### config.mk
export PLATFORM = asap7
export DESIGN_NAME = dfr_mem_arbiter
export DESIGN_NICKNAME = d
export VERILOG_FILES = /design/src/rtl/dfr_pkg.sv /design/src/rtl/dfr_rr_pick.sv /design/src/rtl/dfr_mem_arbiter.sv
export SDC_FILE = /design/constraint.sdc
export NUM_CORES = 1
export LEC_CHECK = 0
export ABC_CLOCK_PERIOD_IN_PS = 205
export BUFFER_PORTS_ARGS = -buffer_cell BUFx4_ASAP7_75t_R
export CORE_AREA = 0.8 0.8 10.9 11.1
export CORNER = BC
export CTS_CLUSTER_DIAMETER = 20
export DETAILED_ROUTE_END_ITERATION = 12
export DIE_AREA = 0 0 11.7 11.9
export PLACE_DENSITY_LB_ADDON = 0.25
export SYNTH_ARGS = -nofsm -noshare
export SYNTH_HDL_FRONTEND = slang
export SYNTH_HIERARCHICAL = 1
export SYNTH_MINIMUM_KEEP_SIZE = 0
export SYNTH_SLANG_ARGS = --single-unit
### constraint.sdc
# times in ps, capacitances in fF
create_clock -name S_AXI_ACLK -period 205 [get_ports S_AXI_ACLK]
set_clock_uncertainty 20 [all_clocks]
set_input_delay 30.75 -clock S_AXI_ACLK [delete_from_list [all_inputs] [get_ports S_AXI_ACLK]]
set_output_delay 30.75 -clock S_AXI_ACLK [all_outputs]
set_load 0.5 [all_outputs]
### src/rtl/dfr_pkg.sv
// Shared constants and types for the DFR shared-RAM arbiter.
package dfr_pkg;
   localparam int unsigned NUM_REQ  = 3;
   localparam int unsigned REQ_HOST = 0;
   localparam int unsigned REQ_RES  = 1;
   localparam int unsigned REQ_MM   = 2;
   localparam int unsigned IDX_W    = 2;
   localparam int unsigned CNT_W    = 8;

   localparam logic [0:0] ST_IDLE  = 1'b0;
   localparam logic [0:0] ST_OWNED = 1'b1;

   typedef enum logic [0:0] {
      ARB_IDLE  = ST_IDLE,
      ARB_OWNED = ST_OWNED
   } arb_state_e;

   // Index of the set bit of a one-hot requester vector.
   function automatic logic [IDX_W-1:0] onehot_idx(input logic [NUM_REQ-1:0] oh);
      logic [IDX_W-1:0] idx;
      idx = IDX_W'(REQ_MM);
      for (int unsigned i = 0; i < NUM_REQ; i++) begin
         if (oh[i]) idx = IDX_W'(i);
      end
      return idx;
   endfunction
endpackage

### src/rtl/dfr_rr_pick.sv
// Combinational round-robin pick: first pending requester after the last owner, wrapping 2->0.
module dfr_rr_pick
   import dfr_pkg::*;
(
   input  logic [NUM_REQ-1:0] pend,
   input  logic [IDX_W-1:0]   last,
   output logic [NUM_REQ-1:0] pick_c
);
   function automatic logic [NUM_REQ-1:0] first_of(input logic [NUM_REQ-1:0] p,
                                                   input logic [IDX_W-1:0]   a,
                                                   input logic [IDX_W-1:0]   b,
                                                   input logic [IDX_W-1:0]   c);
      logic [NUM_REQ-1:0] r;
      r = '0;
      if (p[a])      r[a] = 1'b1;
      else if (p[b]) r[b] = 1'b1;
      else if (p[c]) r[c] = 1'b1;
      return r;
   endfunction

   always_comb begin
      pick_c = '0;
      case (last)
         IDX_W'(REQ_HOST): pick_c = first_of(pend, IDX_W'(REQ_RES), IDX_W'(REQ_MM), IDX_W'(REQ_HOST));
         IDX_W'(REQ_RES):  pick_c = first_of(pend, IDX_W'(REQ_MM), IDX_W'(REQ_HOST), IDX_W'(REQ_RES));
         default:          pick_c = first_of(pend, IDX_W'(REQ_HOST), IDX_W'(REQ_RES), IDX_W'(REQ_MM));
      endcase
   end
endmodule

### src/rtl/dfr_mem_arbiter.sv
// Three-requester arbiter onto one single-port synchronous RAM, round-robin with burst limit.
// Define DFR_ARB_HOST_PRIO_EN to give the host absolute priority and unlimited bursts.
module dfr_mem_arbiter
   import dfr_pkg::*;
#(
   parameter int unsigned ADDR_WIDTH = 14,
   parameter int unsigned DATA_WIDTH = 32,
   parameter int unsigned MAX_BURST  = 16
) (
   input  logic                          S_AXI_ACLK,
   input  logic                          S_AXI_ARESETN,
   input  logic [NUM_REQ-1:0]            req,
   input  logic [NUM_REQ-1:0]            we,
   input  logic [NUM_REQ*ADDR_WIDTH-1:0] addr,
   input  logic [NUM_REQ*DATA_WIDTH-1:0] wdata,
   output logic [NUM_REQ-1:0]            gnt,
   output logic [NUM_REQ-1:0]            rvalid,
   output logic [DATA_WIDTH-1:0]         rdata,
   output logic [ADDR_WIDTH-1:0]         mem_addr,
   output logic                          mem_wen,
   output logic [DATA_WIDTH-1:0]         mem_din,
   input  logic [DATA_WIDTH-1:0]         mem_dout,
   output logic                          busy
);
`ifdef DFR_ARB_HOST_PRIO_EN
   localparam bit HOST_PRIO = 1'b1;
`else
   localparam bit HOST_PRIO = 1'b0;
`endif
   localparam logic [CNT_W-1:0]   BURST_MAX = CNT_W'(MAX_BURST);
   localparam logic [NUM_REQ-1:0] HOST_OH   = NUM_REQ'(1 << REQ_HOST);

   arb_state_e         state, state_nxt;
   logic [NUM_REQ-1:0] gnt_nxt, rvalid_nxt;
   logic [IDX_W-1:0]   last, last_nxt;
   logic [CNT_W-1:0]   cnt, cnt_nxt, cnt_inc_c;
   logic               armed;
   logic [NUM_REQ-1:0] beat_c, others_c, pend_c, rr_pend_c, rr_pick_c, pick_c;
   logic               take_c, burst_end_c;

   assign beat_c    = gnt & req;
   assign others_c  = req & ~gnt;
   assign cnt_inc_c = cnt + CNT_W'(1);
   assign pend_c    = (state == ARB_IDLE) ? req : others_c;

   // With host priority the rotation only covers reservoir and multiplier.
   assign rr_pend_c = HOST_PRIO ? (pend_c & ~HOST_OH) : pend_c;

   dfr_rr_pick u_rr_pick (
      .pend   (rr_pend_c),
      .last   (last),
      .pick_c (rr_pick_c)
   );

   assign pick_c = (HOST_PRIO && pend_c[REQ_HOST]) ? HOST_OH : rr_pick_c;

   always_comb begin
      state_nxt   = state;
      gnt_nxt     = gnt;
      last_nxt    = last;
      cnt_nxt     = cnt;
      take_c      = 1'b0;
      burst_end_c = 1'b0;
      case (state)
         ARB_IDLE: take_c = armed && (|req);
         ARB_OWNED: begin
            burst_end_c = (cnt_inc_c >= BURST_MAX) && !(HOST_PRIO && gnt[REQ_HOST]);
            if (!(|beat_c))
               take_c = 1'b1;
            else if (HOST_PRIO && req[REQ_HOST] && !gnt[REQ_HOST])
               take_c = 1'b1;
            else if (burst_end_c && (|others_c))
               take_c = 1'b1;
            else
               cnt_nxt = (cnt_inc_c >= BURST_MAX) ? '0 : cnt_inc_c;
         end
         default: ;
      endcase
      // An empty pick returns the arbiter to idle without touching the rotation point.
      if (take_c) begin
         gnt_nxt   = pick_c;
         cnt_nxt   = '0;
         state_nxt = (|pick_c) ? ARB_OWNED : ARB_IDLE;
         if ((|pick_c) && !(HOST_PRIO && pick_c[REQ_HOST]))
            last_nxt = onehot_idx(pick_c);
      end
   end

   assign rvalid_nxt = beat_c & ~we;

   always_ff @(posedge S_AXI_ACLK or negedge S_AXI_ARESETN) begin
      if (!S_AXI_ARESETN) begin
         state  <= ARB_IDLE;
         gnt    <= '0;
         rvalid <= '0;
         last   <= IDX_W'(REQ_MM);
         cnt    <= '0;
         armed  <= 1'b0;
      end else begin
         state  <= state_nxt;
         gnt    <= gnt_nxt;
         rvalid <= rvalid_nxt;
         last   <= last_nxt;
         cnt    <= cnt_nxt;
         armed  <= 1'b1;
      end
   end

   // RAM port follows the beating requester; parked at zero otherwise.
   always_comb begin
      mem_addr = '0;
      mem_din  = '0;
      mem_wen  = 1'b0;
      for (int unsigned k = 0; k < NUM_REQ; k++) begin
         if (beat_c[k]) begin
            mem_addr = addr[k*ADDR_WIDTH +: ADDR_WIDTH];
            mem_din  = wdata[k*DATA_WIDTH +: DATA_WIDTH];
            mem_wen  = we[k];
         end
      end
   end

   assign rdata = mem_dout;
   assign busy  = (|gnt) || (|rvalid);
endmodule

==> summary.txt, run 1 <==
Run status
  • Status: finished with violations
  • Failing checks: negative setup slack

Power and ir drop
  • Leakage: about 34 nW
  • Peak VDD IR: a little over 8 mV
  • Power per cell area: between 20000 and 30000 nW/um^2

Floorplanning
  • Die area: between 100 and 150 um^2
  • Row count: 38
  • Initial Util: between 20% and 30%
  • Die height: approximately 12 um
  • Ports: about 260
  • Core area: 103.1 um^2
  • Chip width: 11.70 um

GRT
  • Grt M4 use: about 4.1%
  • First-pass GRT wire length: 1683 um
  • Vias in the first global route: roughly 3300
  • Gr usage total: 9.409%
  • GRT busiest layer: M2
  • GRT M3 Usage: ~19%
  • Largest net degree at the start of global routing: 24
  • M2 Use GR: between 20% and 30%
  • Gr ovfl total: 0

Final layout
  • Area delta synth->final: 80.38%
  • Diode count: 0
  • FILL cells: roughly 560
  • Final core utilization: 52.29%
  • Nets: about 630
  • Finished layout cell area: 53.89 um^2
  • Ratio of cells with drive above 1 in the final layout: 72.32%
  • Multi-input gate area: ~19 um^2
  • Register area: approximately 5.3 um^2

Logic synthesis
  • Synth Register Bits: 14
  • Synth area leaders: AO221x1, OA21x2, DFFASRHQNx1
  • Async set-reset flop share out of synthesis: between 90% and 100%
  • Post-Syn Area: between 20 and 30 um^2
  • Sequential-to-total area share from yosys stat: around 18%
  • Mean post-synth cell area: 0.1214 um^2
  • Top cell type's share of synthesized area: 23.43%
  • Post-synth cell types: 37
  • Synth warn: 33
  • Synth Instances: 246
  • Yosys top cell by area: AO221x1
  • Top_reg_cell synth: DFFASRHQNx1

CTS
  • CTS tree: built
  • CTS root buffer: BUFx2
  • Skew-Pair Late Insertion Delay: roughly 31 ps
  • Clock sinks: 14
  • Clock transition at path regs: ~19 ps
  • Clock Tree Buf Depth: 2
  • CTS buffer count: 3
  • # H-tree levels: 1

Job
  • Maxcap violations: 0

Critical path
  • Critical Path RT: about 150 ps
  • Crit-path max FO: 9
  • Critical-path top delay cell: DFFASRHQNx1
  • Setup CP Type: register to output pin
  • Buf/Inv on CP: 3
  • Worst setup path start: gnt[0]$_DFFE_PN0P_
  • Critical R2R Launch: gnt[0]$_DFFE_PN0P_
  • Element type at the critical path end: output pin
  • Arr. time, crit path: roughly 200 ps
  • Kind of cell adding the most delay to the critical path: compound AO/OA/AOI/OAI gates
  • Startpoint Class: register
  • Crit-path max cell delay: between 50 and 60 ps
  • Critical path, cell by cell: INVx5 -> OA211x2 -> BUFx3 -> AO221x1 -> OA21x2 -> BUFx4
  • R2R setup slack: -7 ps

Timing
  • Fmax: roughly 4000 MHz
  • Setup WS post-layout: -46.05 ps
  • # setup viols final: 50
  • Worst-Margin Slew: between 40 and 50 ps
  • Max Slew Vio Count: 0
  • Slew HR: 86.05%
  • RSZ-0062 raised after global routing: yes
  • WHS: between 0.7 and 0.8 ps
  • Final cycle utilization of the critical path: 122.5%
  • Endpoints failing hold: 0
  • Crit path time final: about 250 ps

Min path
  • Worst Hold Class: primary input to register
  • Min-Delay Startpoint: we[2]

Routing
  • First DRT Iteration DRCs: 94
  • Wl on M2: approximately 360 um
  • Total Routed Length: roughly 1100 um
  • Wirelength per Cell: between 2 and 2.5 um
  • Vias per cell: ~6.7
  • Final ANT Viol Nets: 0
  • TritonRoute pass-1 iters: 4
  • M3 wire length: roughly 500 um
  • M4 WL post-DR: between 150 and 200 um
  • Vias: between 3000 and 4000
  • Drt drc: 0

Place
  • HPWL Detailed: just under 1000 um
  • Post-Place Worst Slack: -9.237 ps
  • Area after DPL: between 50 and 60 um^2
  • Gp weighted congestion: 0.5609
  • Buffers on Ports: approximately 200
[area by class of cell]
cell class | count | share of cell area, %
inverters | 19 | 1.840
well taps | 76 | 4.113
flip-flops and latches | 14 | 9.848
repair buffers | 241 | 47.70
multi-input cells | 155 | 34.55
tie cells | 15 | 1.218
clock buffers | 4 | 0.7305
[logic make-up (layout without fill, tap and decap cells)]
| logic type | after synthesis | after routing | share of synthesized area, % |
|---|---|---|---|
| other | 1 | 15 | 0.1464 |
| and+or+nand+nor | 28 | 28 | 9.224 |
| buffers and inverters | 76 | 264 | 20.35 |
| AOI/OAI and AO/OA | 127 | 127 | 52.51 |
| DFF | 14 | 14 | 17.76 |
[cell usage in the layout, fill, tap and decap left out, drive strengths merged]
master     instances
AND3               6
BUF              245
DFFASRHQN         14
AOI211             1
AND4               1
INV               19
OR4                1
AO221             49
OA21              56
OAI22              2
OAI21              2
AND2               4
TIEHI             15
NAND2              4
OA211              3
AO222              1
NOR2               6
OR2                2
AO21               5
AOI21              4
AOI22              1
NOR3               1
OR3                3
OA22               1
OA222              1
OA31               1
[sequential cells by signal, summed over array words and instances (netlist names)]
name    cells
cnt         4
gnt         3
rvalid      3
last        2
armed       1
state       1
[cell usage after synthesis (2+ instances only)]
cell type	number
AND2x2	3
AND3x1	5
AO21x1	5
AO221x1	48
AOI21x1	4
BUFx12f	3
BUFx2	42
BUFx3	8
BUFx6f	3
DFFASRHQNx1	14
INVx1	15
NAND2x1	4
NOR2x1	6
OA211x2	3
OA21x2	56
OAI21x1	2
OAI22x1	2
OR2x2	2
OR3x1	3
[what timing repair did]
action,in CTS,in global routing
setup endpoints to repair,50,53
resized for setup,46,13
hold buffers,5,0
setup buffers,3,3
pin swaps,3,5
endpoints found under the hold margin,17,0
[worst register-to-register path, stage delays in order (launching register included)]
cell and delay [ps]:
DFFASRHQNx1 54, BUFx3 23, OA21x2 22, AOI21x1 9, AO21x1 14, AND2x4 18, NOR2x1 8, OA21x2 17
AO221x1 22
[worst paths after layout]
check,cells after the start,to
worst max-delay path,6,mem_din[10]
worst min-delay path,3,rvalid[2]$_DFF_PN0_
worst max register to register,8,last[0]$_DFFE_PN0P_
worst min register to register,2,cnt[1]$_DFFE_PN0P_
max in group asynchronous,3,last[1]$_DFFE_PN1P_
min in group asynchronous,3,cnt[3]$_DFFE_PN0P_
[where the power goes]
group,total [mW],internal (mW),switching [mW]
sequential,0.161,0.131,0.0300
clock,0.0751,0.0416,0.0335
combinational,1.28,0.842,0.440
total,1.52,1.01,0.504
[layer usage]
metal | up-vias | part of all wire [%]
M1 | 1302 | -
M2 | 1753 | 32
M3 | 281 | 44
M4 | 133 | 17
M5 | 26 | 7.5
M6 | 0 | 0.26
M7 | - | 0
[through the flow]
step	total power [mW]	setup TNS [ps]	std cells
after floorplan	0.8571	-197.2	260
after CTS	1.475	-1905	521
after global routing	1.571	-2184	524
after global placement	1.325	-235.3	509
final	1.518	-1926	524
after detailed placement	1.331	-301.7	509
Power figures use the tool's default switching activity.
==> run 2, diff against run 1 <==
- REMOVE_ABC_BUFFERS: default -> 1
==> summary.txt, run 2 (synthesis results as in run 1) <==
Min path
  • Min-Delay Startpoint: we[1] (was we[2])
  • Hold Path Depth: 4 (was 3)
  • Worst Hold Class: primary input to register (unchanged)
  • Hold Path End: rvalid[1]$_DFF_PN0_ (was rvalid[2]$_DFF_PN0_)

Critical path
  • Setup CP Type: register to output pin (unchanged)
  • Worst reg2reg endpoint: last[0]$_DFFE_PN0P_ (unchanged)
  • Arr. time, crit path: 201 ps (was 200 ps)
  • Crit-path max FO: 8 (was 9)
  • R2R setup slack: -5 ps (was -7 ps)
  • Critical Path RT: 154 ps (about the same)
  • Critical R2R Launch: gnt[0]$_DFFE_PN0P_ (unchanged)
  • Element type at the critical path end: output pin (unchanged)
  • R2R cell count: 8 (unchanged)
  • Startpoint Class: register (unchanged)

CTS
  • CTS root buffer: BUFx2 (unchanged)
  • Clock sinks: 14 (unchanged)
  • CTS tree: built (unchanged)
  • Skew-Pair Late Insertion Delay: 32 ps (was 31 ps)
  • Clock transition at path regs: 20 ps (was 19 ps)
  • # H-tree levels: 1 (unchanged)
  • Clock Tree Buf Depth: 2 (unchanged)
  • CTS buffer count: 3 (unchanged)

Final layout
  • Ratio of cells with drive above 1 in the final layout: 72.00% (was 72.32%)
  • Area delta synth->final: 81.85% (was 80.38%)
  • Nets: 629 (was 627)
  • Commonest non-fill, non-tap cells in the layout: BUFx4, OA21x2, AO221x1 (unchanged)
  • Commonest non-fill, non-tap cell in the layout: BUFx4 (unchanged)
  • Register area: 5.307 um^2 (unchanged)
  • Top flop regs: cnt x4, gnt x3, rvalid x3 (unchanged)
  • Finished layout cell area: 54.33 um^2 (was 53.89 um^2)
  • Multi-input gate area: 18.66 um^2 (was 18.62 um^2)
  • Max reg flops: 4 (unchanged)
  • FILL cells: 551 (was 561)
  • Final Non-Filler Cells: 526 (was 524)
  • Diode count: 0 (unchanged)
  • Largest Register: cnt (unchanged)

Floorplanning
  • Core area: 103.1 um^2 (unchanged)
  • Ports: 264 (unchanged)
  • Row count: 38 (unchanged)
  • Chip width: 11.70 um (unchanged)
  • Initial Util: 28.99% (unchanged)
  • Die height: 11.90 um (unchanged)
  • Die area: 139.2 um^2 (unchanged)

Timing
  • Fmax: 3971 MHz (was 3983 MHz)
  • Final cycle utilization of the critical path: 122.8% (was 122.5%)
  • Crit path time final: 251.8 ps (was 251.1 ps)
  • Setup WS post-layout: -46.81 ps (was -46.05 ps)
  • Endpoints failing hold: 0 (unchanged)
  • RSZ-0062 raised after global routing: yes (unchanged)
  • Worst-Margin Slew: 45.90 ps (was 44.65 ps)
  • # setup viols final: 50 (unchanged)
  • Slew HR: 85.65% (was 86.05%)
  • Max Slew Vio Count: 0 (unchanged)

GRT
  • Gr ovfl total: 0 (unchanged)
  • Gr usage total: 10.61% (was 9.409%)
  • Largest net degree at the start of global routing: 23 (was 24)
  • First-pass GRT wire length: 1827 um (was 1683 um)
  • Vias in the first global route: 3745 (was 3288)

Routing
  • Total Routed Length: 1261 um (was 1145 um)
  • M4 WL post-DR: 271 um (was 193 um)
  • First DRT Iteration DRCs: 94 (unchanged)
  • Vias per cell: 6.873 (was 6.670)
  • Wl on M2: 348 um (was 362 um)
  • M3 wire length: 485 um (was 500 um)
  • TritonRoute pass-1 iters: 4 (unchanged)
  • Final ANT Viol Nets: 0 (unchanged)
  • Drt drc: 0 (unchanged)
  • Wirelength per Cell: 2.397 um (was 2.185 um)
  • Vias: 3615 (was 3495)

Place
  • DP Cell Count: 508 (was 509)
  • HPWL Detailed: 1059 um (was 964.4 um)
  • Area after DPL: 51.12 um^2 (was 51.15 um^2)
  • Gp weighted congestion: 0.5882 (was 0.5609)
  • Buffers on Ports: 199 (unchanged)

Job
  • Maxcap violations: 0 (unchanged)

Run status
  • Failing checks: negative setup slack (unchanged)
  • Status: finished with violations (unchanged)

Power and ir drop
  • Total power: 1.541 mW (was 1.518 mW)
  • Leakage: 34.50 nW (was 33.73 nW)
  • Power per cell area: 28360 nW/um^2 (was 28160 nW/um^2)
  • Peak VDD IR: 10.38 mV (was 8.119 mV)
[run 2: cell count changes in the layout (fill, tap and decap cells not counted)]
cell,change
AO21x1,+1
BUFx4f,-3
INVx2,-1
AND2x4,+1
BUFx4,-4
AO21x2,-1
BUFx2,+2
BUFx6f,+7
INVx1,+1
AND2x2,-1
[run 2: layer usage]
metal  track usage, %  vias to the layer above
M1                  -                     1306
M2              17.31                     1757
M3              18.71                      355
M4              11.20                      153
M5              3.914                       42
M6              3.102                        2
M7                  0                        -
[run 2: area by class of cell]
class                           instances  area share [%]
Tap cell                               76           4.079
Tie cell                               15           1.208
Multi-Input combinational cell        155           34.35
Timing Repair Buffer                  243           48.07
Clock buffer                            4          0.7246
Sequential cell                        14           9.769
Inverter                               19           1.798
[run 2: timing repair]
item	in CTS	in global routing
resized for setup	67	4
setup buffers	2	3
hold endpoints to repair	17	0
gates cloned	3	0
hold buffers	6	0
pin swaps	2	5
endpoints found under the setup margin	50	55
[run 2: worst max-delay path, cell delays in order (launching register included)]
cell and delay, ps:
DFFASRHQNx1 54, INVx5 6, OA211x2 33, BUFx3 22, AO221x1 22, OA21x2 13
BUFx4 17
[run 2: worst max-delay path by stage]
stage	startpoint	to	cells after the start
final	gnt[0]$_DFFE_PN0P_	mem_din[1]	6
after global routing	gnt[0]$_DFFE_PN0P_	mem_din[10]	6
after CTS	gnt[0]$_DFFE_PN0P_	mem_din[10]	6
after detailed placement	gnt[0]$_DFFE_PN0P_	mem_addr[11]	6
after global placement	gnt[0]$_DFFE_PN0P_	mem_addr[13]	6
after floorplan	gnt[2]$_DFFE_PN0P_	mem_addr[0]	3
[run 2: through the flow]
stage	setup WS [ps]	utilization [%]	hold slack (ps)	setup TNS [ps]
3_3_place_gp	-8.676	49.60	20.15	-351.5
5_1_grt	-53.50	52.72	7.656	-2402
2_1_floorplan	-38.01	-	-15.04	-1786
6_report	-46.81	52.72	8.034	-2045
3_5_place_dp	-9.617	49.60	20.20	-369.4
4_1_cts	-46.55	52.32	8.496	-2023
[run 2: report_power, final]
group | switching [mW] | total (mW) | internal, mW
combinational | 0.452 | 1.31 | 0.856
clock | 0.0342 | 0.0758 | 0.0416
sequential | 0.0266 | 0.157 | 0.131
==> run 3, diff against run 2 <==
- ABC_AREA: default -> 1
- CORE_AREA: 0.8 0.8 10.9 11.1 -> 0.8 0.8 13.1 9.7
- DIE_AREA: 0 0 11.7 11.9 -> 0 0 13.9 10.5
- SLEW_MARGIN: default -> 15
==> summary.txt, run 3 <==
Run status
  • Status: finished with violations (unchanged)
  • Failing checks: negative setup slack (unchanged)

Logic synthesis
  • Top_reg_cell synth: DFFASRHQNx1 (unchanged)
  • Yosys top cell by area: AO21x1 (was AO221x1)
  • Synth area leaders: AO21x1, DFFASRHQNx1, OA21x2 (was AO221x1, OA21x2, DFFASRHQNx1)
  • Post-synth cell types: 27 (was 37)
  • Top cell type's share of synthesized area: 26.04% (was 23.43%)
  • Synth Instances: 299 (was 246)
  • Synth Register Bits: 14 (unchanged)
  • Synth cell count leaders: AO21x1, OA21x2, BUFx2 (was OA21x2, AO221x1, BUFx2)
  • Post-Syn Area: 31.25 um^2 (was 29.87 um^2)
  • Async set-reset flop share out of synthesis: 100.0% (unchanged)
  • Sequential-to-total area share from yosys stat: 16.99% (was 17.76%)
  • Mean post-synth cell area: 0.1045 um^2 (was 0.1214 um^2)
  • Count leader, synth: AO21x1 (was OA21x2)
  • Synth warn: 33 (unchanged)

GRT
  • Gr ovfl total: 0 (unchanged)
  • First-pass GRT wire length: 1965 um (was 1827 um)
  • Largest net degree at the start of global routing: 25 (was 23)
  • Vias in the first global route: 3613 (was 3745)
  • Gr usage total: 10.84% (was 10.61%)

Floorplanning
  • Row count: 32 (was 38)
  • Core area: 105.9 um^2 (was 103.1 um^2)
  • Die height: 10.50 um (was 11.90 um)
  • Ports: 264 (unchanged)
  • Initial Util: 29.50% (was 28.99%)
  • Chip width: 13.90 um (was 11.70 um)
  • Die area: 146.0 um^2 (was 139.2 um^2)

Timing
  • Endpoints failing hold: 0 (unchanged)
  • WHS: 5.190 ps (was 8.034 ps)
  • Final cycle utilization of the critical path: 121.5% (was 122.8%)
  • RSZ-0062 raised after global routing: yes (unchanged)
  • Setup WS post-layout: -43.97 ps (was -46.81 ps)
  • Max Slew Vio Count: 0 (unchanged)
  • Worst-Margin Slew: 47.77 ps (was 45.90 ps)
  • Fmax: 4017 MHz (was 3971 MHz)
  • Slew HR: 85.07% (was 85.65%)
  • # setup viols final: 58 (was 50)
  • Crit path time final: 249.0 ps (was 251.8 ps)

CTS
  • # H-tree levels: 1 (unchanged)
  • Clock sinks: 14 (unchanged)
  • Skew-Pair Late Insertion Delay: 37 ps (was 32 ps)
  • CTS tree: built (unchanged)
  • Clock Tree Buf Depth: 2 (unchanged)
  • Clock transition at path regs: 14 ps (was 20 ps)
  • CTS root buffer: BUFx4 (was BUFx2)
  • CTS buffer count: 3 (unchanged)

Place
  • HPWL Detailed: 1101 um (was 1059 um)
  • Buffers on Ports: 199 (unchanged)
  • Gp weighted congestion: 0.5626 (was 0.5882)

Critical path
  • Most Frequent Cell on Critical Path: AO21x1
  • Worst reg2reg endpoint: state$_DFFE_PN0P_ (was last[0]$_DFFE_PN0P_)
  • Element type at the critical path end: output pin (unchanged)
  • Critical R2R Launch: gnt[1]$_DFFE_PN0P_ (was gnt[0]$_DFFE_PN0P_)
  • Setup CP Type: register to output pin (unchanged)
  • Critical path, cell by cell: BUFx3 -> NOR2x2 -> BUFx6f -> AO21x1 -> AO21x1 -> OA21x2 -> BUFx4f (was INVx5 -> OA211x2 -> BUFx3 -> AO221x1 -> OA21x2 -> BUFx4)
  • Crit-path max cell delay: 47 ps (was 54 ps)
  • R2R cell count: 10 (was 8)
  • Startpoint Class: register (unchanged)
  • R2R setup slack: -24 ps (was -5 ps)
  • Arr. time, crit path: 198 ps (was 201 ps)
  • Critical Path RT: 154 ps (about the same)
  • Critical-path top delay cell: DFFASRHQNx1 (unchanged)
  • Crit-path max FO: 15 (was 8)

Final layout
  • Area delta synth->final: 86.84% (was 81.85%)
  • Largest Register: cnt (unchanged)
  • Commonest non-fill, non-tap cell in the layout: BUFx4 (unchanged)
  • Max reg flops: 4 (unchanged)
  • Top flop regs: cnt x4, gnt x3, rvalid x3 (unchanged)
  • Nets: 695 (was 629)
  • Diode count: 0 (unchanged)
  • Final core utilization: 55.12% (was 52.72%)
  • Ratio of cells with drive above 1 in the final layout: 63.95% (was 72.00%)
  • Commonest non-fill, non-tap cells in the layout: BUFx4, AO21x1, BUFx6f (was BUFx4, OA21x2, AO221x1)

Routing
  • Drt drc: 0 (unchanged)
  • Wirelength per Cell: 2.324 um (was 2.397 um)
  • TritonRoute pass-1 iters: 3 (was 4)
  • First DRT Iteration DRCs: 85 (was 94)
  • Vias per cell: 6.522 (was 6.873)
  • Vias: 3783 (was 3615)
  • Total Routed Length: 1348 um (was 1261 um)
  • Final ANT Viol Nets: 0 (unchanged)

Power and ir drop
  • Leakage: 41.95 nW (was 34.50 nW)
  • Power per cell area: 28970 nW/um^2 (was 28360 nW/um^2)
  • Peak VDD IR: 6.467 mV (was 10.38 mV)

Min path
  • Worst Hold Class: primary input to asynchronous set/reset pin (was primary input to register)

Job
  • Maxcap violations: 0 (unchanged)
-- run 3: changes by cell type in the layout (fill, tap and decap cells not counted), moves of 4 or more --
| cell | delta |
|---|---|
| OA21x2 | -7 |
| AO221x1 | -48 |
| OAI21x1 | +7 |
| BUFx4f | +9 |
| BUFx4 | -11 |
| BUFx3 | -4 |
| BUFx6f | +17 |
| NAND2x2 | +8 |
| NOR2x1 | +8 |
| AO21x1 | +87 |
| AND3x1 | -4 |
| NAND2x1 | +13 |
-- run 3: report_power, final --
part / internal [mW] / leakage [nW] / switching [mW]
Combinational: 0.905 / 40.1 / 0.544
Sequential: 0.126 / 1.52 / 0.0256
Clock: 0.0568 / 0.381 / 0.0344
Total: 1.09 / 42.0 / 0.604
-- run 3: metrics by stage --
stage	power (mW)	TNS [ps]	area [um^2]	instances	worst slack, ps
5_1_grt	1.749	-2409	58.38	580	-50.56
4_1_cts	1.620	-2120	57.08	578	-45.27
6_report	1.692	-2073	58.38	580	-43.97
3_5_place_dp	1.375	-517.7	52.85	553	-13.19
3_3_place_gp	1.367	-514.0	52.85	553	-13.98
2_1_floorplan	0.8542	-3347	27.53	260	-70.98
-- run 3: kinds of logic (layout without fill, tap and decap cells) --
family / Yosys count / in the layout / share of synthesized area (%)
DFF: 14 / 14 / 16.99
AOI/OAI and AO/OA: 161 / 161 / 49.70
buffers and inverters: 73 / 276 / 17.17
other: 1 / 15 / 0.1400
and+or+nand+nor: 50 / 50 / 16.01
-- run 3: worst max path at each step --
stage,startpoint,endpoint,slack [ps],cells after the start
detailed placement,gnt[1]$_DFFE_PN0P_,mem_din[13],-13,8
floorplan,gnt[2]$_DFFE_PN0P_,last[1]$_DFFE_PN1P_,-71,6
CTS,gnt[1]$_DFFE_PN0P_,mem_din[28],-45,7
global route,gnt[1]$_DFFE_PN0P_,mem_din[13],-51,7
global placement,req[1],mem_din[13],-14,8
finish,gnt[1]$_DFFE_PN0P_,mem_din[13],-44,7
-- run 3: area by class of cell --
type                    count  area (um^2)
inverters                  20        1.108
flip-flops and latches     14        5.307
clock buffers               4       0.4811
tie cells                  15       0.6561
repair buffers            252        27.94
fillers                   590        47.53
well taps                  64        1.866
multi-input cells         211        21.02
-- run 3: worst max-delay path, delay by kind of cell, from the launching register on --
family	cells	cell delay, ps
buffers and inverters	3	50
and+or+nand+nor	1	13
DFF	1	47
AOI/OAI and AO/OA	3	46
-- run 3: repair_timing --
action,4_1_cts,5_1_grt
setup endpoints to repair,55,58
hold endpoints to repair,17,0
hold buffers,8,0
gates cloned,6,0
setup buffers,7,3
pin swaps,52,17
resized for setup,88,40
-- run 3: routing by layer --
| layer | track usage [%] | wire, um | up-vias |
|---|---|---|---|
| M4 | 6.027 | 192 | 192 |
| M1 | - | - | 1412 |
| M2 | 20.75 | 411 | 1804 |
| M6 | 4.079 | 52 | 0 |
| M7 | 0 | 0 | - |
| M3 | 18.73 | 513 | 339 |
| M5 | 5.887 | 177 | 36 |
